Note: the PDK is modified. The flow below ran on IHP SG13G2 with a modified .lib file, in which the cells' delays, pin capacitances and power were randomly rescaled. The results are therefore not those of the original IHP SG13G2. The other PDK files (.lef, .gds, wire RC) are unchanged.

$ cat config.mk
export PLATFORM = ihp-sg13g2
export DESIGN_NAME = ps2_note_tracker
export DESIGN_NICKNAME = d
export VERILOG_FILES = /design/src/rtl/ps2_note_tracker.sv
export SDC_FILE = /design/constraint.sdc
export NUM_CORES = 1
export LEC_CHECK = 0
export BUFFER_PORTS_ARGS = -buffer_cell sg13g2_buf_2
export CORE_UTILIZATION = 62
export CTS_CLUSTER_DIAMETER = 80
export DETAILED_ROUTE_END_ITERATION = 8
export HOLD_SLACK_MARGIN = 0.06
export LIB_FILES = /design/modified/sg13g2_stdcell_typ_1p20V_25C.lib
export PLACE_DENSITY = 0.87
export SLEW_MARGIN = 20
export SYNTH_ARGS = -nofsm -noshare
export SYNTH_HDL_FRONTEND = slang
export SYNTH_SLANG_ARGS = --single-unit
$ cat constraint.sdc
create_clock -name clk -period 5.24 [get_ports clk]
set_clock_uncertainty 0.2 [all_clocks]
set_input_delay 0.524 -clock clk [delete_from_list [all_inputs] [get_ports clk]]
set_output_delay 0.524 -clock clk [all_outputs]
set_load 0.05 [all_outputs]
$ cat src/rtl/ps2_note_tracker.sv
// PS/2 scan-code consumer: pops bytes from the receiver FIFO, decodes make/break/E0
// prefixes and tracks up to two held note keys for the frequency lookup.
module ps2_note_tracker #(
    parameter int TIMEOUT = 1_000_000
) (
    input  logic       clk,
    input  logic       rst,
    input  logic [7:0] kb_data,
    input  logic       kb_ready,
    output logic       kb_nextdata_n,
    output logic [7:0] nowdata,
    output logic [7:0] pastdata,
    output logic       dual,
    output logic       off,
    output logic [7:0] press_count
);
    localparam int CW = (TIMEOUT > 2) ? $clog2(TIMEOUT) : 1;
    localparam logic [CW-1:0] CNT_LAST = CW'(TIMEOUT - 1);

    typedef enum logic [1:0] {S_MAKE, S_BREAK, S_EXT, S_EXTBRK} state_t;

    state_t        state_q, state_d;
    logic          pop_q, pop_d;
    logic          nextn_q, nextn_d;
    logic [CW-1:0] cnt_q, cnt_d;
    logic [7:0]    now_q, now_d;
    logic [7:0]    past_q, past_d;
    logic [7:0]    count_q, count_d;
    logic          consume;

    function automatic logic is_note(input logic [7:0] b);
        case (b)
            8'h16, 8'h1E, 8'h26, 8'h25, 8'h2E, 8'h36,
            8'h3D, 8'h3E, 8'h46, 8'h45, 8'h4E, 8'h55: is_note = 1'b1;
            default:                                  is_note = 1'b0;
        endcase
    endfunction

    // One byte per two cycles: the cycle after a pop is the strobe cycle and never consumes.
    assign consume = kb_ready && !pop_q;

    always_comb begin
        state_d = state_q;
        pop_d   = consume;
        nextn_d = !consume;
        cnt_d   = cnt_q;
        now_d   = now_q;
        past_d  = past_q;
        count_d = count_q;
        if (consume) begin
            cnt_d = '0;
            case (state_q)
                S_MAKE: begin
                    if (kb_data == 8'hF0) begin
                        state_d = S_BREAK;
                    end else if (kb_data == 8'hE0) begin
                        state_d = S_EXT;
                    end else if (is_note(kb_data) && kb_data != now_q && kb_data != past_q) begin
                        // A third key pushes the older one out of the past slot.
                        if (now_q != 8'h00) past_d = now_q;
                        now_d   = kb_data;
                        count_d = count_q + 8'd1;
                    end
                end
                S_BREAK: begin
                    state_d = S_MAKE;
                    if (kb_data != 8'hF0 && kb_data != 8'hE0 && kb_data != 8'h00) begin
                        if (kb_data == now_q) begin
                            now_d  = past_q;
                            past_d = 8'h00;
                        end else if (kb_data == past_q) begin
                            past_d = 8'h00;
                        end
                    end
                end
                S_EXT:    state_d = (kb_data == 8'hF0) ? S_EXTBRK : S_MAKE;
                default:  state_d = S_MAKE;
            endcase
        end else if (state_q != S_MAKE) begin
            // A dangling prefix is dropped after a long idle gap.
            if (cnt_q == CNT_LAST) begin
                state_d = S_MAKE;
                cnt_d   = '0;
            end else begin
                cnt_d = cnt_q + 1'b1;
            end
        end else begin
            cnt_d = '0;
        end
    end

    always_ff @(posedge clk or posedge rst) begin
        if (rst) begin
            state_q <= S_MAKE;
            pop_q   <= 1'b0;
            nextn_q <= 1'b1;
            cnt_q   <= '0;
            now_q   <= 8'h00;
            past_q  <= 8'h00;
            count_q <= 8'h00;
        end else begin
            state_q <= state_d;
            pop_q   <= pop_d;
            nextn_q <= nextn_d;
            cnt_q   <= cnt_d;
            now_q   <= now_d;
            past_q  <= past_d;
            count_q <= count_d;
        end
    end

    assign kb_nextdata_n = nextn_q;
    assign nowdata       = now_q;
    assign pastdata      = past_q;
    assign press_count   = count_q;
    assign dual          = (past_q != 8'h00);
    assign off           = (now_q == 8'h00);

endmodule

$ cat ihp-sg13g2_excerpts/config.mk
# Some lines of ihp-sg13g2/config.mk
# The design's config.mk overrides what is set with ?=.
export DONT_USE_CELLS += \
sg13g2_lgcp_1 \
sg13g2_sighold \
sg13g2_slgcp_1 \
sg13g2_dfrbp_2
export CORE_MARGIN ?= 17.5
export PLACE_DENSITY ?= 0.65
export MIN_ROUTING_LAYER    ?= Metal2
export MAX_ROUTING_LAYER    ?= Metal5
$ cat ihp-sg13g2_excerpts/tech.lef
# Some lines of ihp-sg13g2/lef/sg13g2_tech.lef
LAYER Metal2
  TYPE ROUTING ;
  DIRECTION VERTICAL ;
  PITCH 0.48 ;
  WIDTH 0.20 ;
END Metal2
LAYER Metal3
  TYPE ROUTING ;
  DIRECTION HORIZONTAL ;
  PITCH 0.42 ;
  WIDTH 0.20 ;
END Metal3
LAYER Metal4
  TYPE ROUTING ;
  DIRECTION VERTICAL ;
  PITCH 0.48 ;
  WIDTH 0.20 ;
END Metal4
LAYER Metal5
  TYPE ROUTING ;
  DIRECTION HORIZONTAL ;
  PITCH 0.42 ;
  WIDTH 0.20 ;
END Metal5
# Some lines of ihp-sg13g2/lef/sg13g2_stdcell.lef
SITE CoreSite
  CLASS CORE ;
  SIZE 0.48 BY 3.78 ;
END CoreSite
$ cat ihp-sg13g2_excerpts/setRC.tcl
# Some lines of ihp-sg13g2/setRC.tcl
# Resistance in kohm and capacitance in pF, per um of wire. Final timing uses extracted values instead.
set_layer_rc -layer Metal2 -resistance 2.53519E-03 -capacitance 1.69121E-04
set_layer_rc -layer Metal3 -resistance 1.54329E-03 -capacitance 1.82832E-04
set_layer_rc -layer Metal4 -resistance 6.31424E-04 -capacitance 1.66454E-04
set_layer_rc -layer Metal5 -resistance 6.84051E-04 -capacitance 8.57431E-05
set_wire_rc -signal -resistance 2.07259E-03 -capacitance 1.73072E-04
set_wire_rc -clock -resistance 2.48603E-03 -capacitance 1.44812E-04
$ cat ihp-sg13g2_excerpts/modified/cells.lib
/* modified .lib (not the original values) */
/* An excerpt, not the whole library; the values are the modified ones that the flow read. Cells:
   for some kinds of gate, the type with the most instances after synthesis of run 1. It also covers
   part of the worst setup path after synthesis of run 1. Delay tables are given for some arcs of
   that path, cut to the rows and columns near its slews and loads. Of an arc's conditions, only
   those that set its delay on the path are kept. The other tables are samples, cut to their first
   index points. Other cells, attributes and tables are omitted. */
/* /design/modified/sg13g2_stdcell_typ_1p20V_25C.lib (modified) */
library (sg13g2_stdcell_typ_1p20V_25C) {
  delay_model : table_lookup;
  capacitive_load_unit (1,pf);
  leakage_power_unit : "1pW";
  time_unit : "1ns";
  voltage_unit : "1V";
  nom_voltage : 1.2;
  power_lut_template (POWER_7x7ds1) {
    variable_1 : input_transition_time;
    variable_2 : total_output_net_capacitance;
  }
  lu_table_template (TIMING_DELAY_7x7ds1) {
    variable_1 : input_net_transition;
    variable_2 : total_output_net_capacitance;
  }
  power_lut_template (passive_POWER_7x1ds1) {
    variable_1 : input_transition_time;
  }
  cell (sg13g2_a21oi_1) {
    area : 9.072;
    cell_leakage_power : 120.201;
    pin (Y) {
      direction : "output";
      function : "!((A1*A2)+B1)";
    }
    pin (A1) {
      direction : "input";
      capacitance : 0.00337559;
    }
    pin (A2) {
      direction : "input";
      capacitance : 0.00341543;
    }
    pin (B1) {
      direction : "input";
      capacitance : 0.00322368;
    }
  }
  cell (sg13g2_a221oi_1) {
    area : 14.5152;
    pin (Y) {
      direction : "output";
      function : "!((A1*A2)+(B1*B2)+C1)";
      timing () {
        related_pin : "C1";
        timing_sense : negative_unate;
        timing_type : combinational;
        when : "(!A1 * !A2 * B1 * !B2)";
        cell_fall (TIMING_DELAY_7x7ds1) {
          index_1 ("0.0186, 0.0966, 0.174");
          index_2 ("0.001, 0.0234, 0.039");
          values ( \
            "0.0269277, 0.0820252, 0.119119", \
            "0.0537634, 0.131869, 0.171934", \
            "0.0682586, 0.169431, 0.216271" \
          );
        }
      }
    }
    pin (A1) {
      direction : "input";
      capacitance : 0.00332254;
    }
    pin (A2) {
      direction : "input";
      capacitance : 0.00336277;
    }
    pin (B1) {
      direction : "input";
      capacitance : 0.00327547;
    }
    pin (B2) {
      direction : "input";
      capacitance : 0.00338306;
    }
    pin (C1) {
      direction : "input";
      capacitance : 0.00319861;
    }
  }
  cell (sg13g2_and2_1) {
    area : 9.072;
    cell_leakage_power : 71.5572;
    pin (X) {
      direction : "output";
      function : "(A*B)";
      timing () {
        related_pin : "B";
        timing_sense : positive_unate;
        timing_type : combinational;
        cell_rise (TIMING_DELAY_7x7ds1) {
          index_1 ("0.174, 0.3294");
          index_2 ("0.001, 0.0234, 0.039");
          values ( \
            "0.135146, 0.213059, 0.261132", \
            "0.16859, 0.24928, 0.297267" \
          );
        }
      }
    }
    pin (A) {
      direction : "input";
      capacitance : 0.00264426;
    }
    pin (B) {
      direction : "input";
      capacitance : 0.00263756;
    }
  }
  cell (sg13g2_buf_4) {
    area : 14.5152;
    cell_leakage_power : 306.992;
    pin (X) {
      direction : "output";
      function : "A";
      timing () {
        related_pin : "A";
        timing_sense : positive_unate;
        timing_type : combinational;
        cell_rise (TIMING_DELAY_7x7ds1) {
          index_1 ("0.0186, 0.0966, 0.174, 0.3294");
          index_2 ("0.001, 0.0936");
          values ( \
            "0.0864525, 0.178696", \
            "0.137326, 0.231012", \
            "0.173324, 0.270027", \
            "0.22694, 0.330189" \
          );
        }
      }
    }
    pin (A) {
      direction : "input";
      capacitance : 0.003443;
    }
  }
  cell (sg13g2_dfrbpq_1) {
    area : 48.9888;
    cell_leakage_power : 459.464;
    pin (Q) {
      direction : "output";
      function : "IQ";
      timing () {
        related_pin : "CLK";
        timing_sense : non_unate;
        timing_type : rising_edge;
        cell_rise (TIMING_DELAY_7x7ds1) {
          index_1 ("0.0186, 0.0966");
          index_2 ("0.001, 0.0234");
          values ( \
            "0.182885, 0.259221", \
            "0.226843, 0.303851" \
          );
        }
      }
    }
    pin (CLK) {
      direction : "input";
      capacitance : 0.00301895;
      internal_power () {
        rise_power (passive_POWER_7x1ds1) {
          index_1 ("0.0186, 0.0966");
          values ( \
            "0.00640714, 0.00618309" \
          );
        }
      }
    }
    pin (D) {
      direction : "input";
      capacitance : 0.00154739;
    }
    pin (RESET_B) {
      direction : "input";
      capacitance : 0.00554446;
    }
    ff (IQ,IQN) {
      clear : "RESET_B'";
      clocked_on : "CLK";
      next_state : "D";
    }
  }
  cell (sg13g2_inv_1) {
    area : 5.4432;
    cell_leakage_power : 47.8824;
    pin (Y) {
      direction : "output";
      function : "!(A)";
      timing () {
        related_pin : "A";
        timing_sense : negative_unate;
        timing_type : combinational;
        cell_rise (TIMING_DELAY_7x7ds1) {
          index_1 ("0.0186, 0.0966, 0.174");
          index_2 ("0.001, 0.0234, 0.039");
          values ( \
            "0.0257059, 0.106121, 0.160171", \
            "0.0497917, 0.159224, 0.215427", \
            "0.0618241, 0.201288, 0.264046" \
          );
        }
      }
    }
    pin (A) {
      direction : "input";
      capacitance : 0.00332624;
    }
  }
  cell (sg13g2_mux2_1) {
    area : 18.144;
    cell_leakage_power : 179.827;
    pin (X) {
      direction : "output";
      function : "(!S*A0)+(S*A1)";
      timing () {
        related_pin : "S";
        timing_sense : negative_unate;
        timing_type : combinational;
        when : "(A0 * !A1)";
        cell_fall (TIMING_DELAY_7x7ds1) {
          index_1 ("0.0186, 0.0966, 0.174");
          index_2 ("0.001, 0.0234");
          values ( \
            "0.169101, 0.249714", \
            "0.20983, 0.290356", \
            "0.235785, 0.316167" \
          );
        }
      }
      internal_power () {
        related_pin : "S";
        rise_power (POWER_7x7ds1) {
          index_1 ("0.0186, 0.0966, 0.174");
          index_2 ("0.001, 0.0234, 0.039");
          values ( \
            "0.00490146, 0.00510698, 0.00512183", \
            "0.00485213, 0.00504723, 0.00507877", \
            "0.00483528, 0.00499215, 0.00502542" \
          );
        }
      }
    }
    pin (A0) {
      direction : "input";
      capacitance : 0.00289177;
    }
    pin (A1) {
      direction : "input";
      capacitance : 0.00299999;
    }
    pin (S) {
      direction : "input";
      capacitance : 0.00525232;
    }
  }
  cell (sg13g2_nand2_1) {
    area : 7.2576;
    cell_leakage_power : 68.2463;
    pin (Y) {
      direction : "output";
      function : "!(A*B)";
      timing () {
        related_pin : "A";
        timing_sense : negative_unate;
        timing_type : combinational;
        cell_rise (TIMING_DELAY_7x7ds1) {
          index_1 ("0.0186, 0.0966, 0.174");
          index_2 ("0.001, 0.0234, 0.039");
          values ( \
            "0.0247626, 0.0946777, 0.141805", \
            "0.0476391, 0.141169, 0.189977", \
            "0.0590554, 0.178006, 0.232643" \
          );
        }
      }
    }
    pin (A) {
      direction : "input";
      capacitance : 0.00334768;
    }
    pin (B) {
      direction : "input";
      capacitance : 0.00345462;
    }
  }
  cell (sg13g2_nor2_1) {
    area : 7.2576;
    cell_leakage_power : 92.8743;
    pin (Y) {
      direction : "output";
      function : "!(A+B)";
    }
    pin (A) {
      direction : "input";
      capacitance : 0.00367922;
    }
    pin (B) {
      direction : "input";
      capacitance : 0.00353206;
    }
  }
  cell (sg13g2_nor4_2) {
    area : 21.7728;
    pin (Y) {
      direction : "output";
      function : "!(A+B+C+D)";
      timing () {
        related_pin : "B";
        timing_sense : negative_unate;
        timing_type : combinational;
        cell_rise (TIMING_DELAY_7x7ds1) {
          index_1 ("0.0966, 0.174");
          index_2 ("0.001, 0.0468, 0.078");
          values ( \
            "0.202929, 0.628178, 0.912898", \
            "0.228357, 0.660879, 0.946201" \
          );
        }
      }
    }
    pin (A) {
      direction : "input";
      capacitance : 0.00696824;
    }
    pin (B) {
      direction : "input";
      capacitance : 0.00691776;
    }
    pin (C) {
      direction : "input";
      capacitance : 0.00686319;
    }
    pin (D) {
      direction : "input";
      capacitance : 0.0066961;
    }
  }
  cell (sg13g2_o21ai_1) {
    area : 9.072;
    cell_leakage_power : 138.038;
    pin (Y) {
      direction : "output";
      function : "!((A1+A2)*B1)";
      timing () {
        related_pin : "A1";
        timing_sense : negative_unate;
        timing_type : combinational;
        cell_rise (TIMING_DELAY_7x7ds1) {
          index_1 ("0.0186, 0.0966");
          index_2 ("0.001, 0.0234");
          values ( \
            "0.122988, 0.411474", \
            "0.175441, 0.471099" \
          );
        }
      }
    }
    pin (A1) {
      direction : "input";
      capacitance : 0.00354013;
    }
    pin (A2) {
      direction : "input";
      capacitance : 0.00350763;
    }
    pin (B1) {
      direction : "input";
      capacitance : 0.00337011;
    }
  }
  cell (sg13g2_or2_2) {
    area : 10.8864;
    cell_leakage_power : 100.871;
    pin (X) {
      direction : "output";
      function : "(A+B)";
      timing () {
        related_pin : "A";
        timing_sense : positive_unate;
        timing_type : combinational;
        cell_rise (TIMING_DELAY_7x7ds1) {
          index_1 ("0.0186, 0.0966");
          index_2 ("0.001, 0.0468, 0.078");
          values ( \
            "0.0878822, 0.182407, 0.24003", \
            "0.142721, 0.23826, 0.295861" \
          );
        }
      }
    }
    pin (A) {
      direction : "input";
      capacitance : 0.00211224;
    }
    pin (B) {
      direction : "input";
      capacitance : 0.00196392;
    }
  }
  cell (sg13g2_xor2_1) {
    area : 14.5152;
    cell_leakage_power : 120.131;
    pin (X) {
      direction : "output";
      function : "(A^B)";
      timing () {
        related_pin : "A";
        timing_sense : positive_unate;
        timing_type : combinational;
        when : "!B";
        cell_fall (TIMING_DELAY_7x7ds1) {
          index_1 ("0.0186, 0.0966, 0.174");
          index_2 ("0.001, 0.0234");
          values ( \
            "0.127103, 0.216325", \
            "0.169044, 0.259737", \
            "0.197233, 0.290439" \
          );
        }
      }
      internal_power () {
        related_pin : "B";
        rise_power (POWER_7x7ds1) {
          index_1 ("0.0186, 0.0966");
          index_2 ("0.001, 0.0234");
          values ( \
            "0.00385921, 0.00363181", \
            "0.00348074, 0.00345059" \
          );
        }
      }
    }
    pin (A) {
      direction : "input";
      capacitance : 0.00488348;
    }
    pin (B) {
      direction : "input";
      capacitance : 0.00436527;
    }
  }
}
Results with the modified .lib:
# Yosys cells after proc, flatten, opt, wreduce, memory -nomap -nowiden
# Cells that the tools add are included.
[word_totals] ff_bits=48 latch_bits=0 mem_bits_rw=0 romBits=0 input_bits=11 memories=0
[op_classes] add_sub_neg=2 mul=0 div=0 magnitude_cmp=0 eq_ne=31 shift=0 n_mux=29 n_bitwise=2 n_reduce_logical=21
[op_table] cell="two-way mux 8 bit" count=12
[op_table] cell="two-way mux 20 bit" count=3
[op_table] cell="equality test 8 x 6 -> 1 bit, second input constant" count=6
[op_table] cell="equality test 8 x 7 -> 1 bit, second input constant" count=4
[op_table] cell="one-hot mux 8 bit (2 select lines)" count=2
[op_table] cell="nonzero test 8 bit" count=3
[op_table] cell="adder 20 x 1 -> 20 bit, second input constant" count=1
[op_table] cell="equality test 20 bit, second input constant" count=1
[op_table] cell="equality test 8 x 5 -> 1 bit, second input constant" count=2
[op_table] cell="equality test 8 bit" count=2
[op_table] cell="equality test 8 bit, second input constant" count=2
[op_table] cell="inequality test 8 bit" count=2
[op_table] cell="inequality test 8 bit, second input constant" count=2
[op_table] cell="two-way mux 2 bit" count=6
[op_table] cell="inequality test 2 bit, second input constant" count=6
[op_table] cell="OR reduction 12 bit" count=1
[op_table] cell="adder 8 x 1 -> 8 bit, second input constant" count=1
[op_table] cell="zero test 8 bit" count=1
[op_table] cell="AND reduction 8 bit" count=1
[op_table] cell="nonzero test 2 bit" count=4
[op_table] cell="AND reduction 7 bit" count=1
[op_table] cell="logical AND 1 bit" count=5
[op_table] cell="two-way mux 1 bit" count=5
[op_table] cell="AND reduction 5 bit" count=1
[op_table] cell="9 further kinds" count=11

# Logic depth before layout (Yosys ltp)
# Gate-level depths: netlist of run 1.
[depth] ltp_word=13 depth_mapped=9

# Worst setup path after synthesis of run 1
# Ideal clock, no wire load.
[synth_timing] path_type="input -> register" start="in kb_data[2]" end="reg now_q[0], in the netlist nowdata[0]" setup_ns=0.150 arrival_time_ns=1.997 required_ns=4.890 setup_slack_ns=2.894 stages=9 n_path_buf=3 path_cell_list="buf_8 xor2_1 nor4_2 and2_1 a221oi_1 buf_8 o21ai_1 buf_4 mux2_1"
[synth_between] elab_chain_len=11
[synth_rtl] item="from (decl)" line="8" rtl="input logic [7:0] kb_data,"
[synth_rtl] item="equality test 8 x 5 -> 1 bit (tied with other cells)" line="32" rtl="case (b)"
[synth_rtl] item="OR reduction 12 bit" line="32"
[synth_rtl] item="two-way mux 1 bit" line="32"
[synth_rtl] item="two-way mux 1 bit" line="56" rtl="end else if (kb_data == 8'hE0) begin"
[synth_rtl] item="two-way mux 1 bit" line="54" rtl="if (kb_data == 8'hF0) begin"
[synth_rtl] item="two-way mux 1 bit" line="52" rtl="case (state_q)"
[synth_rtl] item="two-way mux 1 bit" line="50" rtl="if (consume) begin"
[synth_rtl] item="logical AND 1 bit (2 in a row)" line="58" rtl="end else if (is_note(kb_data) && kb_data != now_q && kb_data != past_q) begin"
[synth_rtl] item="inequality test 2 bit (no source line)"
[synth_rtl] item="AND reduction 7 bit (no source line) (*)"
[synth_rtl] item="to (signal assigned)" line="106" rtl="now_q <= now_d;"
[synth_rtl] item="to (decl)" line="26" rtl="logic [7:0] now_q, now_d;"
# Every way passes the cells marked *; elsewhere a longest branch is shown, timed or not. The select of a mux whose other input is x is not followed.
# A chain may end at the register's enable or synchronous reset.

# Final worst setup path of run 1
[layout_timing] start="in kb_data[3]" end="reg past_q[5], in the netlist pastdata[5]"
[layout_between] elab_chain_len=11
[layout_rtl] item="equality test 8 x 5 -> 1 bit (tied with other cells)" line="32"
[layout_rtl] item="OR reduction 12 bit" line="32"
[layout_rtl] item="two-way mux 1 bit" line="32"
[layout_rtl] item="two-way mux 1 bit" line="56"
[layout_rtl] item="two-way mux 1 bit" line="54"
[layout_rtl] item="two-way mux 1 bit" line="52"
[layout_rtl] item="two-way mux 1 bit" line="50"
[layout_rtl] item="logical AND 1 bit (2 in a row)" line="58"
[layout_rtl] item="inequality test 2 bit (no source line)"
[layout_rtl] item="AND reduction 8 bit (no source line)"
[layout_rtl] item="to (signal assigned)" line="107" rtl="past_q <= past_d;"
[layout_rtl] item="to (decl)" line="27" rtl="logic [7:0] past_q, past_d;"
# Parallel ways exist; a longest one is shown, timed or not. The select of a mux whose other input is x is not followed.

# Use of the excerpt's cells after synthesis of run 1
[synth_cells_by_type] lib_cell="dfrbpq_1" count=48 total_area_um2=2351.5
[synth_cells_by_type] lib_cell="nor2_1" count=31 total_area_um2=225.0
[synth_cells_by_type] lib_cell="xor2_1" count=26 total_area_um2=377.4
[synth_cells_by_type] lib_cell="mux2_1" count=23 total_area_um2=417.3
[synth_cells_by_type] lib_cell="and2_1" count=14 total_area_um2=127.0
[synth_cells_by_type] lib_cell="nand2_1" count=13 total_area_um2=94.3
[synth_cells_by_type] lib_cell="inv_1" count=11 total_area_um2=59.9
[synth_cells_by_type] lib_cell="o21ai_1" count=7 total_area_um2=63.5
[synth_cells_by_type] lib_cell="nor4_2" count=6 total_area_um2=130.6
[synth_cells_by_type] lib_cell="buf_4" count=4 total_area_um2=58.1
[synth_cells_by_type] lib_cell="a21oi_1" count=4 total_area_um2=36.3
[synth_cells_by_type] lib_cell="a221oi_1" count=2 total_area_um2=29.0
[synth_cells_by_type] lib_cell="or2_2" count=2 total_area_um2=21.8
[synth_cells_by_type] lib_cell="types not in the excerpt (18)" count=73 total_area_um2=901.7
[synth_cells_by_type] lib_cell="all cells" count=264 total_area_um2=4893.4

# Slew, load and delay along the worst setup path after synthesis of run 1
# Ideal clock, no wire load.
[synth_path_start] path_type="input -> register" port_arrival_ns=0.5240
[synth_arcs] lib_cell="buf_8" pins="A -> X" edge_in_out="fall -> fall" input_transition_ns=0.0000 load_pF=0.0281 cell_delay_ns=0.0777
[synth_arcs] lib_cell="xor2_1" pins="A -> X" edge_in_out="fall -> fall" input_transition_ns=0.0311 load_pF=0.0069 cell_delay_ns=0.1575
[synth_arcs] lib_cell="nor4_2" pins="B -> Y" edge_in_out="fall -> rise" input_transition_ns=0.1580 load_pF=0.0096 cell_delay_ns=0.3038
[synth_arcs] lib_cell="and2_1" pins="B -> X" edge_in_out="rise -> rise" input_transition_ns=0.2359 load_pF=0.0033 cell_delay_ns=0.1565
[synth_arcs] lib_cell="a221oi_1" pins="C1 -> Y" edge_in_out="rise -> fall" input_transition_ns=0.0389 load_pF=0.0078 cell_delay_ns=0.0525
[synth_arcs] lib_cell="buf_8" pins="A -> X" edge_in_out="fall -> fall" input_transition_ns=0.1319 load_pF=0.0337 cell_delay_ns=0.1505
[synth_arcs] lib_cell="o21ai_1" pins="A1 -> Y" edge_in_out="fall -> rise" input_transition_ns=0.0393 load_pF=0.0036 cell_delay_ns=0.1704
[synth_arcs] lib_cell="buf_4" pins="A -> X" edge_in_out="rise -> rise" input_transition_ns=0.1442 load_pF=0.0424 cell_delay_ns=0.2022
[synth_arcs] lib_cell="mux2_1" pins="S -> X" edge_in_out="rise -> fall" input_transition_ns=0.0763 load_pF=0.0016 cell_delay_ns=0.2012
[synth_path_end] arrival_time_ns=1.9965 required_ns=4.8904 setup_slack_ns=2.8939

Results with the modified .lib:
==> results.sh, run 1 <==
export IMPL_fmax_mhz=353
export IMPL_ys_ff_latch=48
export IMPL_die_w_um=124
export IMPL_maxSlewViolCount=0
export IMPL_combPwrFrac_pct=27.8
export IMPL_rsz0062_at_grt="false"
export IMPL_synth_area_um2=4890
export IMPL_post_drt_wl_per_cell_um=24.9
export IMPL_die_h_um=124
export IMPL_syn_nets=275
export IMPL_start_util_pct=63.7
export IMPL_reg2reg_to="pastdata[5]$_DFFE_PP0P_"
export IMPL_hold_violations=0
export IMPL_finalSetupViolCount=0
export IMPL_vias=1948
export IMPL_via_per_inst=6.30
export IMPL_status="finished, final reports clean"
export IMPL_grt_max_degree=9
export IMPL_syn_inst=264
export IMPL_rrSetupSlack_ns=2.50
export IMPL_fill_cells=377
export IMPL_clockBufferDepth=2
export IMPL_tap_cells=0
export IMPL_tightest_slew_ns=1.05
export IMPL_worst_path_max_fanout=8
export IMPL_track_usage_pct=7.36
export IMPL_swShare_pct=37.5
export IMPL_yosysWarnings=1
export IMPL_internal_power_mw=0.423
export IMPL_synth_area_leader_cell="dfrbpq_1"
export IMPL_synth_top_area_share_pct=48.1
export IMPL_hpwl_um=5960
export IMPL_synth_area_top_cells="dfrbpq_1 (48%), mux2_1 (8.5%), xor2_1 (7.7%)"
export IMPL_crit_path_max_incr_delay_ns=0.93
export IMPL_routed_wl_um=7690
export IMPL_hold_path_class="reg -> reg"
export IMPL_ff2ff_path_depth=6
export IMPL_drtAntennaViolNets=0
export IMPL_ir_worst_vdd_mv=1.20
export IMPL_dr_pass1_iters=4
export IMPL_syn_to_final_growth_pct=7.30
export IMPL_portBuffers=37
export IMPL_hold_depth=1
export IMPL_clock_latency_ns=0.28
export IMPL_synth_distinct_cells=31
export IMPL_place_area_um2=5120
export IMPL_critPathLaunchType="input pin"
export IMPL_fin_crit_sh_pct=54.1
export IMPL_cp_data_required_time_ns=5.18
export IMPL_cts_setup_buffers=0
export IMPL_cts_max_level=3
export IMPL_numCtsBuffers=9
export IMPL_antennaDiodeCount=0
export IMPL_initialDrtViolationCount=157
export IMPL_holdPathEnd="press_count[7]$_DFFE_PP0P_"
export IMPL_final_area_um2=5250
export IMPL_drv_fanout=0
export IMPL_syn_avg_cell_area_um2=18.5
export IMPL_clk_pin_slew_ns=0.06
export IMPL_gp_congestion=0.517
export IMPL_cts_resized=0
export IMPL_io_pins=38
export IMPL_final_nets=322
export IMPL_switching_power_mw=0.254
export IMPL_coreArea_um2=7680
export IMPL_synth_seq_area_share_pct=48.1
export IMPL_r2r_start="nowdata[4]$_DFFE_PP0P_"
export IMPL_crit_type="in -> reg"
export IMPL_cts_tree="built"
export IMPL_fin_tns_setup_ns=0
export IMPL_finalCriticalPeriod_ns=2.84
export IMPL_crit_arrival_ns=2.78
export IMPL_worstSetupEndpointType="flop"
export IMPL_leakage_nw=143
export IMPL_path_cells="buf_2 > xor2_1 > nor4_2 > and2_1 > a221oi_1 > o21ai_1 > mux2_1"
export IMPL_max_cap_violations=0
export IMPL_post_route_drc_count=0
export IMPL_worstHoldStart="press_count[7]$_DFFE_PP0P_"
export IMPL_clockPowerShare_pct=19.1
export IMPL_critPathSlowestCell="o21ai_1"
export IMPL_slew_headroom_pct=57.9
export IMPL_pwr_share_seq_pct=53.1
export IMPL_grt_pass1_wl_um=12800
export IMPL_route_metal4_wl_um=276
export IMPL_root_buffer="buf_4"
export IMPL_die_area_um2=15300
export IMPL_drive_gt1_share_pct=18.1
export IMPL_cts_sinks=48
export IMPL_dr_wl_metal3_um=3010
export IMPL_grt_overflow=0
export IMPL_grt_pass1_vias=1974
export IMPL_metal2_length_um=4400
export IMPL_hold_buffers=0
export IMPL_cellPowerDensity_nw_per_um2=129
export IMPL_row_count=23
export IMPL_grt_antenna_before_repair=0
final cells by class:
| class | count | area, um^2 | share of cell area [%] |
|---|---|---|---|
| multi-input cells | 193 | 2290 | 43.7 |
| flip-flops and latches | 48 | 2350 | 44.8 |
| clock buffers | 9 | 131 | 2.49 |
| repair buffers | 48 | 415 | 7.91 |
| inverters | 11 | 59.9 | 1.14 |
registers in the layout, summed over array words and instances (netlist names):
name	cells
press_count	8
pop_q	1
nowdata	8
state_q	2
pastdata	8
kb_nextdata_n	1
cnt_q	20
logic make-up after synthesis:
logic type / after synthesis / share of synthesized area [%]
multiplexers: 24 / 8.94
AO/OA/AOI/OAI: 17 / 3.63
buffers and inverters: 23 / 5.08
flip-flops: 48 / 48.1
AND/OR/NAND/NOR: 109 / 21.5
XOR/XNOR: 43 / 12.8
metal layers:
metal | GRT usage [%] | share of wire [%]
Metal5 | 0 | 0
Metal3 | 10.2 | 39
Metal2 | 20.7 | 57
Metal4 | 0 | 3.6
stage by stage:
step	worst slack, ns	total power, mW	utilization (%)	std cells	hold WS (ns)
after floorplan	2.89	0.493	-	264	0.167
after global placement	2.18	0.550	66.7	300	0.136
after detailed placement	2.14	0.555	66.7	300	0.137
after CTS	2.44	0.683	68.4	309	0.157
after global routing	2.26	0.714	68.4	309	0.183
final	2.40	0.678	68.4	309	0.154
critical path: cells and delay by family:
kind | cells | cell delay, ns
AOI/OAI and AO/OA | 2 | 1.00
and+or+nand+nor | 2 | 0.52
muxes | 1 | 0.39
xor gates and xnor gates | 1 | 0.20
buffers and inverters | 1 | 0.14
worst max-delay path by stage:
stage | from | end | cells after the start
after floorplan | kb_data[2] | nowdata[0]$_DFFE_PP0P_ | 9
final | kb_data[3] | pastdata[5]$_DFFE_PP0P_ | 7
after CTS | kb_data[3] | pastdata[5]$_DFFE_PP0P_ | 7
after detailed placement | kb_data[3] | pastdata[5]$_DFFE_PP0P_ | 7
after global routing | nowdata[4]$_DFFE_PP0P_ | pastdata[4]$_DFFE_PP0P_ | 6
after global placement | kb_data[3] | pastdata[7]$_DFFE_PP0P_ | 7
synth_stat cells (all sizes together):
library cell,n
and4,2
buf,12
nand2,13
a21oi,4
xnor2,17
nand4,9
and2,14
o21ai,7
nand3,12
inv,11
nor3,3
or2,3
xor2,26
nor4,13
nand3b,1
nor2,31
a21o,3
dfrbpq,48
and3,4
a22oi,1
mux2,24
a221oi,2
nand2b,4
power by group through the flow:
stage | logic, mW | clock network [mW] | registers, mW
after floorplan | 0.0747 | 0 | 0.418
after global placement | 0.186 | 0 | 0.364
after global routing | 0.201 | 0.146 | 0.367
after detailed placement | 0.190 | 0 | 0.365
final | 0.188 | 0.130 | 0.360
after CTS | 0.190 | 0.132 | 0.361
cells in the final DEF, fill, tap and decap left out, types with 3 or more instances in the layout:
master / instances
nor4_1: 7
nand2b_1: 4
xnor2_1: 17
buf_1: 11
mux2_1: 23
xor2_1: 26
and3_1: 4
dfrbpq_1: 48
buf_4: 9
nand2_1: 13
o21ai_1: 7
buf_2: 37
inv_1: 11
a21o_1: 3
nor2_1: 31
nor4_2: 6
and2_1: 14
nand4_1: 9
a21oi_1: 4
nand3_1: 12
Note: power is estimated with default switching activity, not from simulation.
==> run 2: changes to the inputs <==
--- a/config.mk
+++ b/config.mk
@@ -6,12 +6,12 @@
 export NUM_CORES = 1
 export LEC_CHECK = 0
 export BUFFER_PORTS_ARGS = -buffer_cell sg13g2_buf_2
-export CORE_UTILIZATION = 62
+export CORE_UTILIZATION = 58
 export CTS_CLUSTER_DIAMETER = 80
 export DETAILED_ROUTE_END_ITERATION = 8
 export HOLD_SLACK_MARGIN = 0.06
 export LIB_FILES = /design/modified/sg13g2_stdcell_typ_1p20V_25C.lib
-export PLACE_DENSITY = 0.87
+export PLACE_DENSITY = 0.82
 export SLEW_MARGIN = 20
 export SYNTH_ARGS = -nofsm -noshare
 export SYNTH_HDL_FRONTEND = slang
==> constraint.sdc (replaced) <==
create_clock -name clk -period 3 [get_ports clk]
set_clock_uncertainty 0.2 [all_clocks]
set_input_delay 0.3 -clock clk [delete_from_list [all_inputs] [get_ports clk]]
set_output_delay 0.3 -clock clk [all_outputs]
set_load 0.05 [all_outputs]
Results with the modified .lib:
==> run 2 against run 1 <==
Against the previous run:
- power up 74%
- die area up 4.9%
- first-iteration DRC count down 24%
- largest power group unchanged
==> results.sh, run 2 (synthesized netlist as in run 1, its figures left out) <==
export IMPL_finalSetupViolCount=0
export IMPL_switching_power_mw=0.440
export IMPL_antennaDiodeCount=0
export IMPL_fin_tns_setup_ns=0
export IMPL_cts_max_level=3
export IMPL_syn_to_final_growth_pct=7.90
export IMPL_worstHoldStart="kb_ready"
export IMPL_combPwrFrac_pct=27.6
export IMPL_maxSlewViolCount=0
export IMPL_whs_ns=0.156
export IMPL_layout_commonest_cell="dfrbpq_1"
export IMPL_cellPowerDensity_nw_per_um2=223
export IMPL_grt_pass1_wl_um=12400
export IMPL_crit_type="reg -> reg"
export IMPL_fmax_mhz=431
export IMPL_dr_pass1_iters=4
export IMPL_cts_tree="built"
export IMPL_critPathLaunchType="flop"
export IMPL_reg2reg_to="pastdata[6]$_DFFE_PP0P_"
export IMPL_routed_wl_um=7620
export IMPL_area_sequential_um2=2350
export IMPL_grt_overflow=0
export IMPL_holdPathEnd="kb_nextdata_n$_DFF_PP1_"
export IMPL_grt_pass1_vias=2008
export IMPL_cts_resized=0
export IMPL_clk_pin_slew_ns=0.05
export IMPL_fin_crit_sh_pct=77.3
export IMPL_tap_cells=0
export IMPL_clock_latency_ns=0.29
export IMPL_max_cap_violations=0
export IMPL_rrSetupSlack_ns=0.68
export IMPL_post_route_drc_count=0
export IMPL_hold_buffers=0
export IMPL_hold_depth=3
export IMPL_die_h_um=127
export IMPL_drtAntennaViolNets=0
export IMPL_hold_path_class="in -> reg"
export IMPL_worst_path_max_fanout=8
export IMPL_leakage_nw=156
export IMPL_largest_reg_flops=20
export IMPL_coreArea_um2=7930
export IMPL_initialDrtViolationCount=120
export IMPL_post_drt_wl_per_cell_um=24.4
export IMPL_r2r_start="nowdata[3]$_DFFE_PP0P_"
export IMPL_track_usage_pct=7.00
export IMPL_row_count=23
export IMPL_via_per_inst=6.14
export IMPL_root_buffer="buf_4"
export IMPL_rsz0062_at_grt="false"
export IMPL_drv_fanout=0
export IMPL_vias=1921
export IMPL_die_area_um2=16100
export IMPL_internal_power_mw=0.739
export IMPL_hpwl_um=5810
export IMPL_pwr_share_seq_pct=53.3
export IMPL_finalCriticalPeriod_ns=2.32
export IMPL_portBuffers=37
export IMPL_io_pins=38
export IMPL_grt_max_degree=9
export IMPL_cts_sinks=48
export IMPL_layout_common_cells="dfrbpq_1 (48), buf_2 (37), nor2_1 (31), xor2_1 (26), mux2_1 (23)"
export IMPL_ir_worst_vdd_mv=2.58
export IMPL_final_nets=326
export IMPL_tightest_slew_ns=0.444
export IMPL_crit_arrival_ns=2.27
export IMPL_status="finished, final reports clean"
export IMPL_cp_data_required_time_ns=2.95
export IMPL_worstSetupEndpointType="flop"
export IMPL_grt_antenna_before_repair=0
export IMPL_hold_violations=0
export IMPL_fill_cells=386
export IMPL_clockBufferDepth=2
export IMPL_multi_input_area_um2=2290
export IMPL_swShare_pct=37.3
export IMPL_ff2ff_path_depth=7
export IMPL_regMostFlops="cnt_q"
export IMPL_clockPowerShare_pct=19.1
export IMPL_gp_congestion=0.528
export IMPL_drive_gt1_share_pct=17.9
export IMPL_slew_headroom_pct=82.3
export IMPL_numCtsBuffers=9
export IMPL_die_w_um=127
export IMPL_start_util_pct=61.7
export IMPL_cts_setup_buffers=0
-- run 2: worst max path at each step --
stage	slack, ns	cells after the start	from	to
finish	0.68	7	nowdata[3]$_DFFE_PP0P_	pastdata[6]$_DFFE_PP0P_
global route	0.53	7	nowdata[3]$_DFFE_PP0P_	pastdata[4]$_DFFE_PP0P_
CTS	0.70	7	nowdata[3]$_DFFE_PP0P_	pastdata[6]$_DFFE_PP0P_
detailed placement	0.53	8	kb_data[3]	pastdata[6]$_DFFE_PP0P_
global placement	0.62	8	kb_data[2]	pastdata[5]$_DFFE_PP0P_
floorplan	0.81	8	nowdata[3]$_DFFE_PP0P_	nowdata[0]$_DFFE_PP0P_
-- run 2: power groups by stage --
stage | clock (mW) | combinational, mW | sequential, mW
2_1_floorplan | 0 | 0.130 | 0.730
5_1_grt | 0.254 | 0.346 | 0.639
3_3_place_gp | 0 | 0.324 | 0.636
4_1_cts | 0.232 | 0.329 | 0.630
6_report | 0.225 | 0.326 | 0.629
3_5_place_dp | 0 | 0.328 | 0.638
-- run 2: routing by layer --
metal / wire, um / vias up / GRT usage [%]
Metal1: - / 1035 / -
Metal2: 4320 / 865 / 18.6
Metal3: 3160 / 21 / 10.3
Metal4: 152 / 0 / 0
Metal5: 0 / - / 0
-- run 2: worst max-delay path, cell delays in order (launching register included) --
cell and delay, ns:
dfrbpq_1 0.32, xor2_1 0.20, nor4_2 0.36, and2_1 0.17, a221oi_1 0.07, o21ai_1 0.27
buf_1 0.32, mux2_1 0.27
-- run 2: final cells by class --
type / instances / area share, %
flip-flops and latches: 48 / 44.5
clock buffers: 9 / 2.47
multi-input cells: 193 / 43.4
repair buffers: 52 / 8.42
inverters: 11 / 1.13
-- run 2: stage by stage --
stage / power (mW) / utilization, % / cells / setup slack, ns / area, um^2
after global routing: 1.24 / 66.6 / 313 / 0.532 / 5280
after floorplan: 0.860 / - / 264 / 0.807 / 4890
final: 1.18 / 66.6 / 313 / 0.681 / 5280
after CTS: 1.19 / 66.6 / 313 / 0.698 / 5280
after detailed placement: 0.966 / 64.9 / 304 / 0.528 / 5150
after global placement: 0.960 / 64.9 / 304 / 0.619 / 5150
==> run 3: changes to the inputs <==
--- a/config.mk
+++ b/config.mk
@@ -6,12 +6,12 @@
 export NUM_CORES = 1
 export LEC_CHECK = 0
 export BUFFER_PORTS_ARGS = -buffer_cell sg13g2_buf_2
-export CORE_UTILIZATION = 58
+export CORE_UTILIZATION = 52
 export CTS_CLUSTER_DIAMETER = 80
 export DETAILED_ROUTE_END_ITERATION = 8
 export HOLD_SLACK_MARGIN = 0.06
 export LIB_FILES = /design/modified/sg13g2_stdcell_typ_1p20V_25C.lib
-export PLACE_DENSITY = 0.82
+export PLACE_DENSITY = 0.77
 export SLEW_MARGIN = 20
 export SYNTH_ARGS = -nofsm -noshare
 export SYNTH_HDL_FRONTEND = slang
==> constraint.sdc (replaced) <==
create_clock -name clk -period 2 [get_ports clk]
set_clock_uncertainty 0.2 [all_clocks]
set_input_delay 0.2 -clock clk [delete_from_list [all_inputs] [get_ports clk]]
set_output_delay 0.2 -clock clk [all_outputs]
set_load 0.05 [all_outputs]
Results with the modified .lib:
==> run 3 against run 2 <==
Against the previous run:
- the flow now finishes with violations (setup timing)
- register-to-register slack worse by 0.72 ns
- combinational power up 84%
- setup slack worse by 0.72 ns
- sequential share of layout area fell by 3.5 points
- cell area up 9.8%
- routed wire length grew 17%
==> results.sh, run 3 (synthesized netlist as in run 1, its figures left out) <==
export IMPL_start_util_pct=53.7
export IMPL_clockBufferDepth=2
export IMPL_cts_tree="built"
export IMPL_crit_arrival_ns=2.00
export IMPL_numCtsBuffers=9
export IMPL_place_area_um2=5550
export IMPL_die_w_um=132
export IMPL_crit_type="reg -> reg"
export IMPL_cp_data_required_time_ns=1.95
export IMPL_routed_wl_um=8960
export IMPL_layout_common_cells="buf_1 (62), buf_2 (41), dfrbpq_1 (34), nor2_1 (31), xor2_1 (26)"
export IMPL_cts_max_level=3
export IMPL_row_count=25
export IMPL_critPathLaunchType="flop"
export IMPL_fmax_mhz=490
export IMPL_syn_to_final_growth_pct=18.5
export IMPL_finalSetupViolCount=13
export IMPL_path_cells="buf_1 > nor4_1 > nand2_1 > a21oi_1 > nor3_2 > o21ai_1 > buf_8 > mux2_1"
export IMPL_max_cap_violations=0
export IMPL_hold_violations=0
export IMPL_maxSlewViolCount=0
export IMPL_ir_worst_vdd_mv=5.62
export IMPL_cellPowerDensity_nw_per_um2=329
export IMPL_area_sequential_um2=2380
export IMPL_regMostFlops="cnt_q"
export IMPL_post_drt_wl_per_cell_um=24.3
export IMPL_fin_crit_sh_pct=102
export IMPL_via_per_inst=5.88
export IMPL_antennaDiodeCount=0
export IMPL_die_h_um=132
export IMPL_slew_headroom_pct=85.7
export IMPL_hold_path_class="reg -> reg"
export IMPL_grt_pass1_vias=2232
export IMPL_dr_pass1_iters=4
export IMPL_grt_max_degree=9
export IMPL_die_area_um2=17400
export IMPL_leakage_nw=193
export IMPL_worstSetupEndpointType="flop"
export IMPL_rsz0062_at_grt="true"
export IMPL_vias=2171
export IMPL_violations="setup timing"
export IMPL_total_power_mw=1.91
export IMPL_root_buffer="buf_4"
export IMPL_finalCriticalPeriod_ns=2.04
export IMPL_fill_cells=467
export IMPL_final_nets=375
export IMPL_final_area_um2=5800
export IMPL_preCtsSetupSlack_ns=-0.260
export IMPL_grt_antenna_before_repair=0
export IMPL_gp_congestion=0.504
export IMPL_crit_path_max_incr_delay_ns=0.30
export IMPL_drtAntennaViolNets=0
export IMPL_clk_pin_slew_ns=0.06
export IMPL_status="finished, violations left"
export IMPL_largest_reg_flops=20
export IMPL_multi_input_area_um2=2310
export IMPL_grt_pass1_wl_um=14300
export IMPL_drive_gt1_share_pct=22.0
export IMPL_drv_fanout=0
export IMPL_track_usage_pct=7.23
export IMPL_post_route_drc_count=0
export IMPL_portBuffers=37
export IMPL_hpwl_um=6730
export IMPL_coreArea_um2=9120
export IMPL_clock_latency_ns=0.29
export IMPL_grt_overflow=0
export IMPL_initialDrtViolationCount=119
export IMPL_timing_final_ws_setup_ns=-0.0425
export IMPL_cts_sinks=48
export IMPL_worst_path_max_fanout=8
export IMPL_io_pins=38
export IMPL_tightest_slew_ns=0.358
export IMPL_layout_commonest_cell="buf_1"
export IMPL_critPathSlowestCell="nor4_1"
export IMPL_tap_cells=0
[run 3: cell types whose count changed in the layout (fill, tap and decap cells not counted), sizes merged]
cell	delta
dlygate4sd3	+1
buf	+55
[run 3: path summary, 6_finish.rpt]
path                                                  from                         end  slack (ns)  cells after the start
worst max-delay path                nowdata[6]$_DFFE_PP0P_     pastdata[5]$_DFFE_PP0P_       -0.04                      8
worst max register to register      nowdata[6]$_DFFE_PP0P_     pastdata[5]$_DFFE_PP0P_       -0.04                      8
worst min register to register  press_count[7]$_DFFE_PP0P_  press_count[7]$_DFFE_PP0P_        0.16                      1
min in group asynchronous                              rst          cnt_q[1]$_DFF_PP0_        0.18                      2
max in group asynchronous                              rst          cnt_q[7]$_DFF_PP0_        0.90                      4
worst min-delay path            press_count[7]$_DFFE_PP0P_  press_count[7]$_DFFE_PP0P_        0.16                      1
[run 3: critical path: cells and delay by family, from the launching register on]
family	cells	cell delay, ns
simple gates	3	0.61
buf+inv	2	0.32
compound gates	2	0.32
flops	1	0.25
mux	1	0.21
[run 3: area by class of cell]
| cell class | count | share of cell area, % |
|---|---|---|
| clock buffers | 16 | 3.13 |
| flip-flops and latches | 48 | 41.0 |
| multi-input cells | 193 | 39.8 |
| repair buffers | 101 | 15.1 |
| inverters | 11 | 1.03 |
[run 3: through the flow]
| step | hold WS, ns | cells | util (%) | TNS (ns) |
|---|---|---|---|---|
| after global placement | 0.137 | 348 | 60.9 | -2.21 |
| after CTS | 0.163 | 365 | 63.1 | -0.0886 |
| after global routing | 0.179 | 369 | 63.6 | -1.60 |
| after detailed placement | 0.142 | 348 | 60.9 | -4.38 |
| after floorplan | 0.167 | 264 | - | -0.624 |
| final | 0.160 | 369 | 63.6 | -0.293 |
[run 3: report_power, final]
group / switching (mW) / internal (mW)
Combinational: 0.427 / 0.172
Sequential: 0.0622 / 0.843
Clock: 0.232 / 0.174
Total: 0.721 / 1.19
[run 3: timing repair]
action	CTS	global route
setup endpoints to repair	9	28
setup buffers	0	4
gates resized for setup	0	4
hold endpoints to repair	1	0
pin swaps	1	5
hold buffers	1	0
[run 3: routing by layer]
| metal | GRT usage [%] | wire length [um] |
|---|---|---|
| Metal2 | 20.4 | 5250 |
| Metal5 | 0 | 0 |
| Metal4 | 0.244 | 291 |
| Metal3 | 9.74 | 3410 |
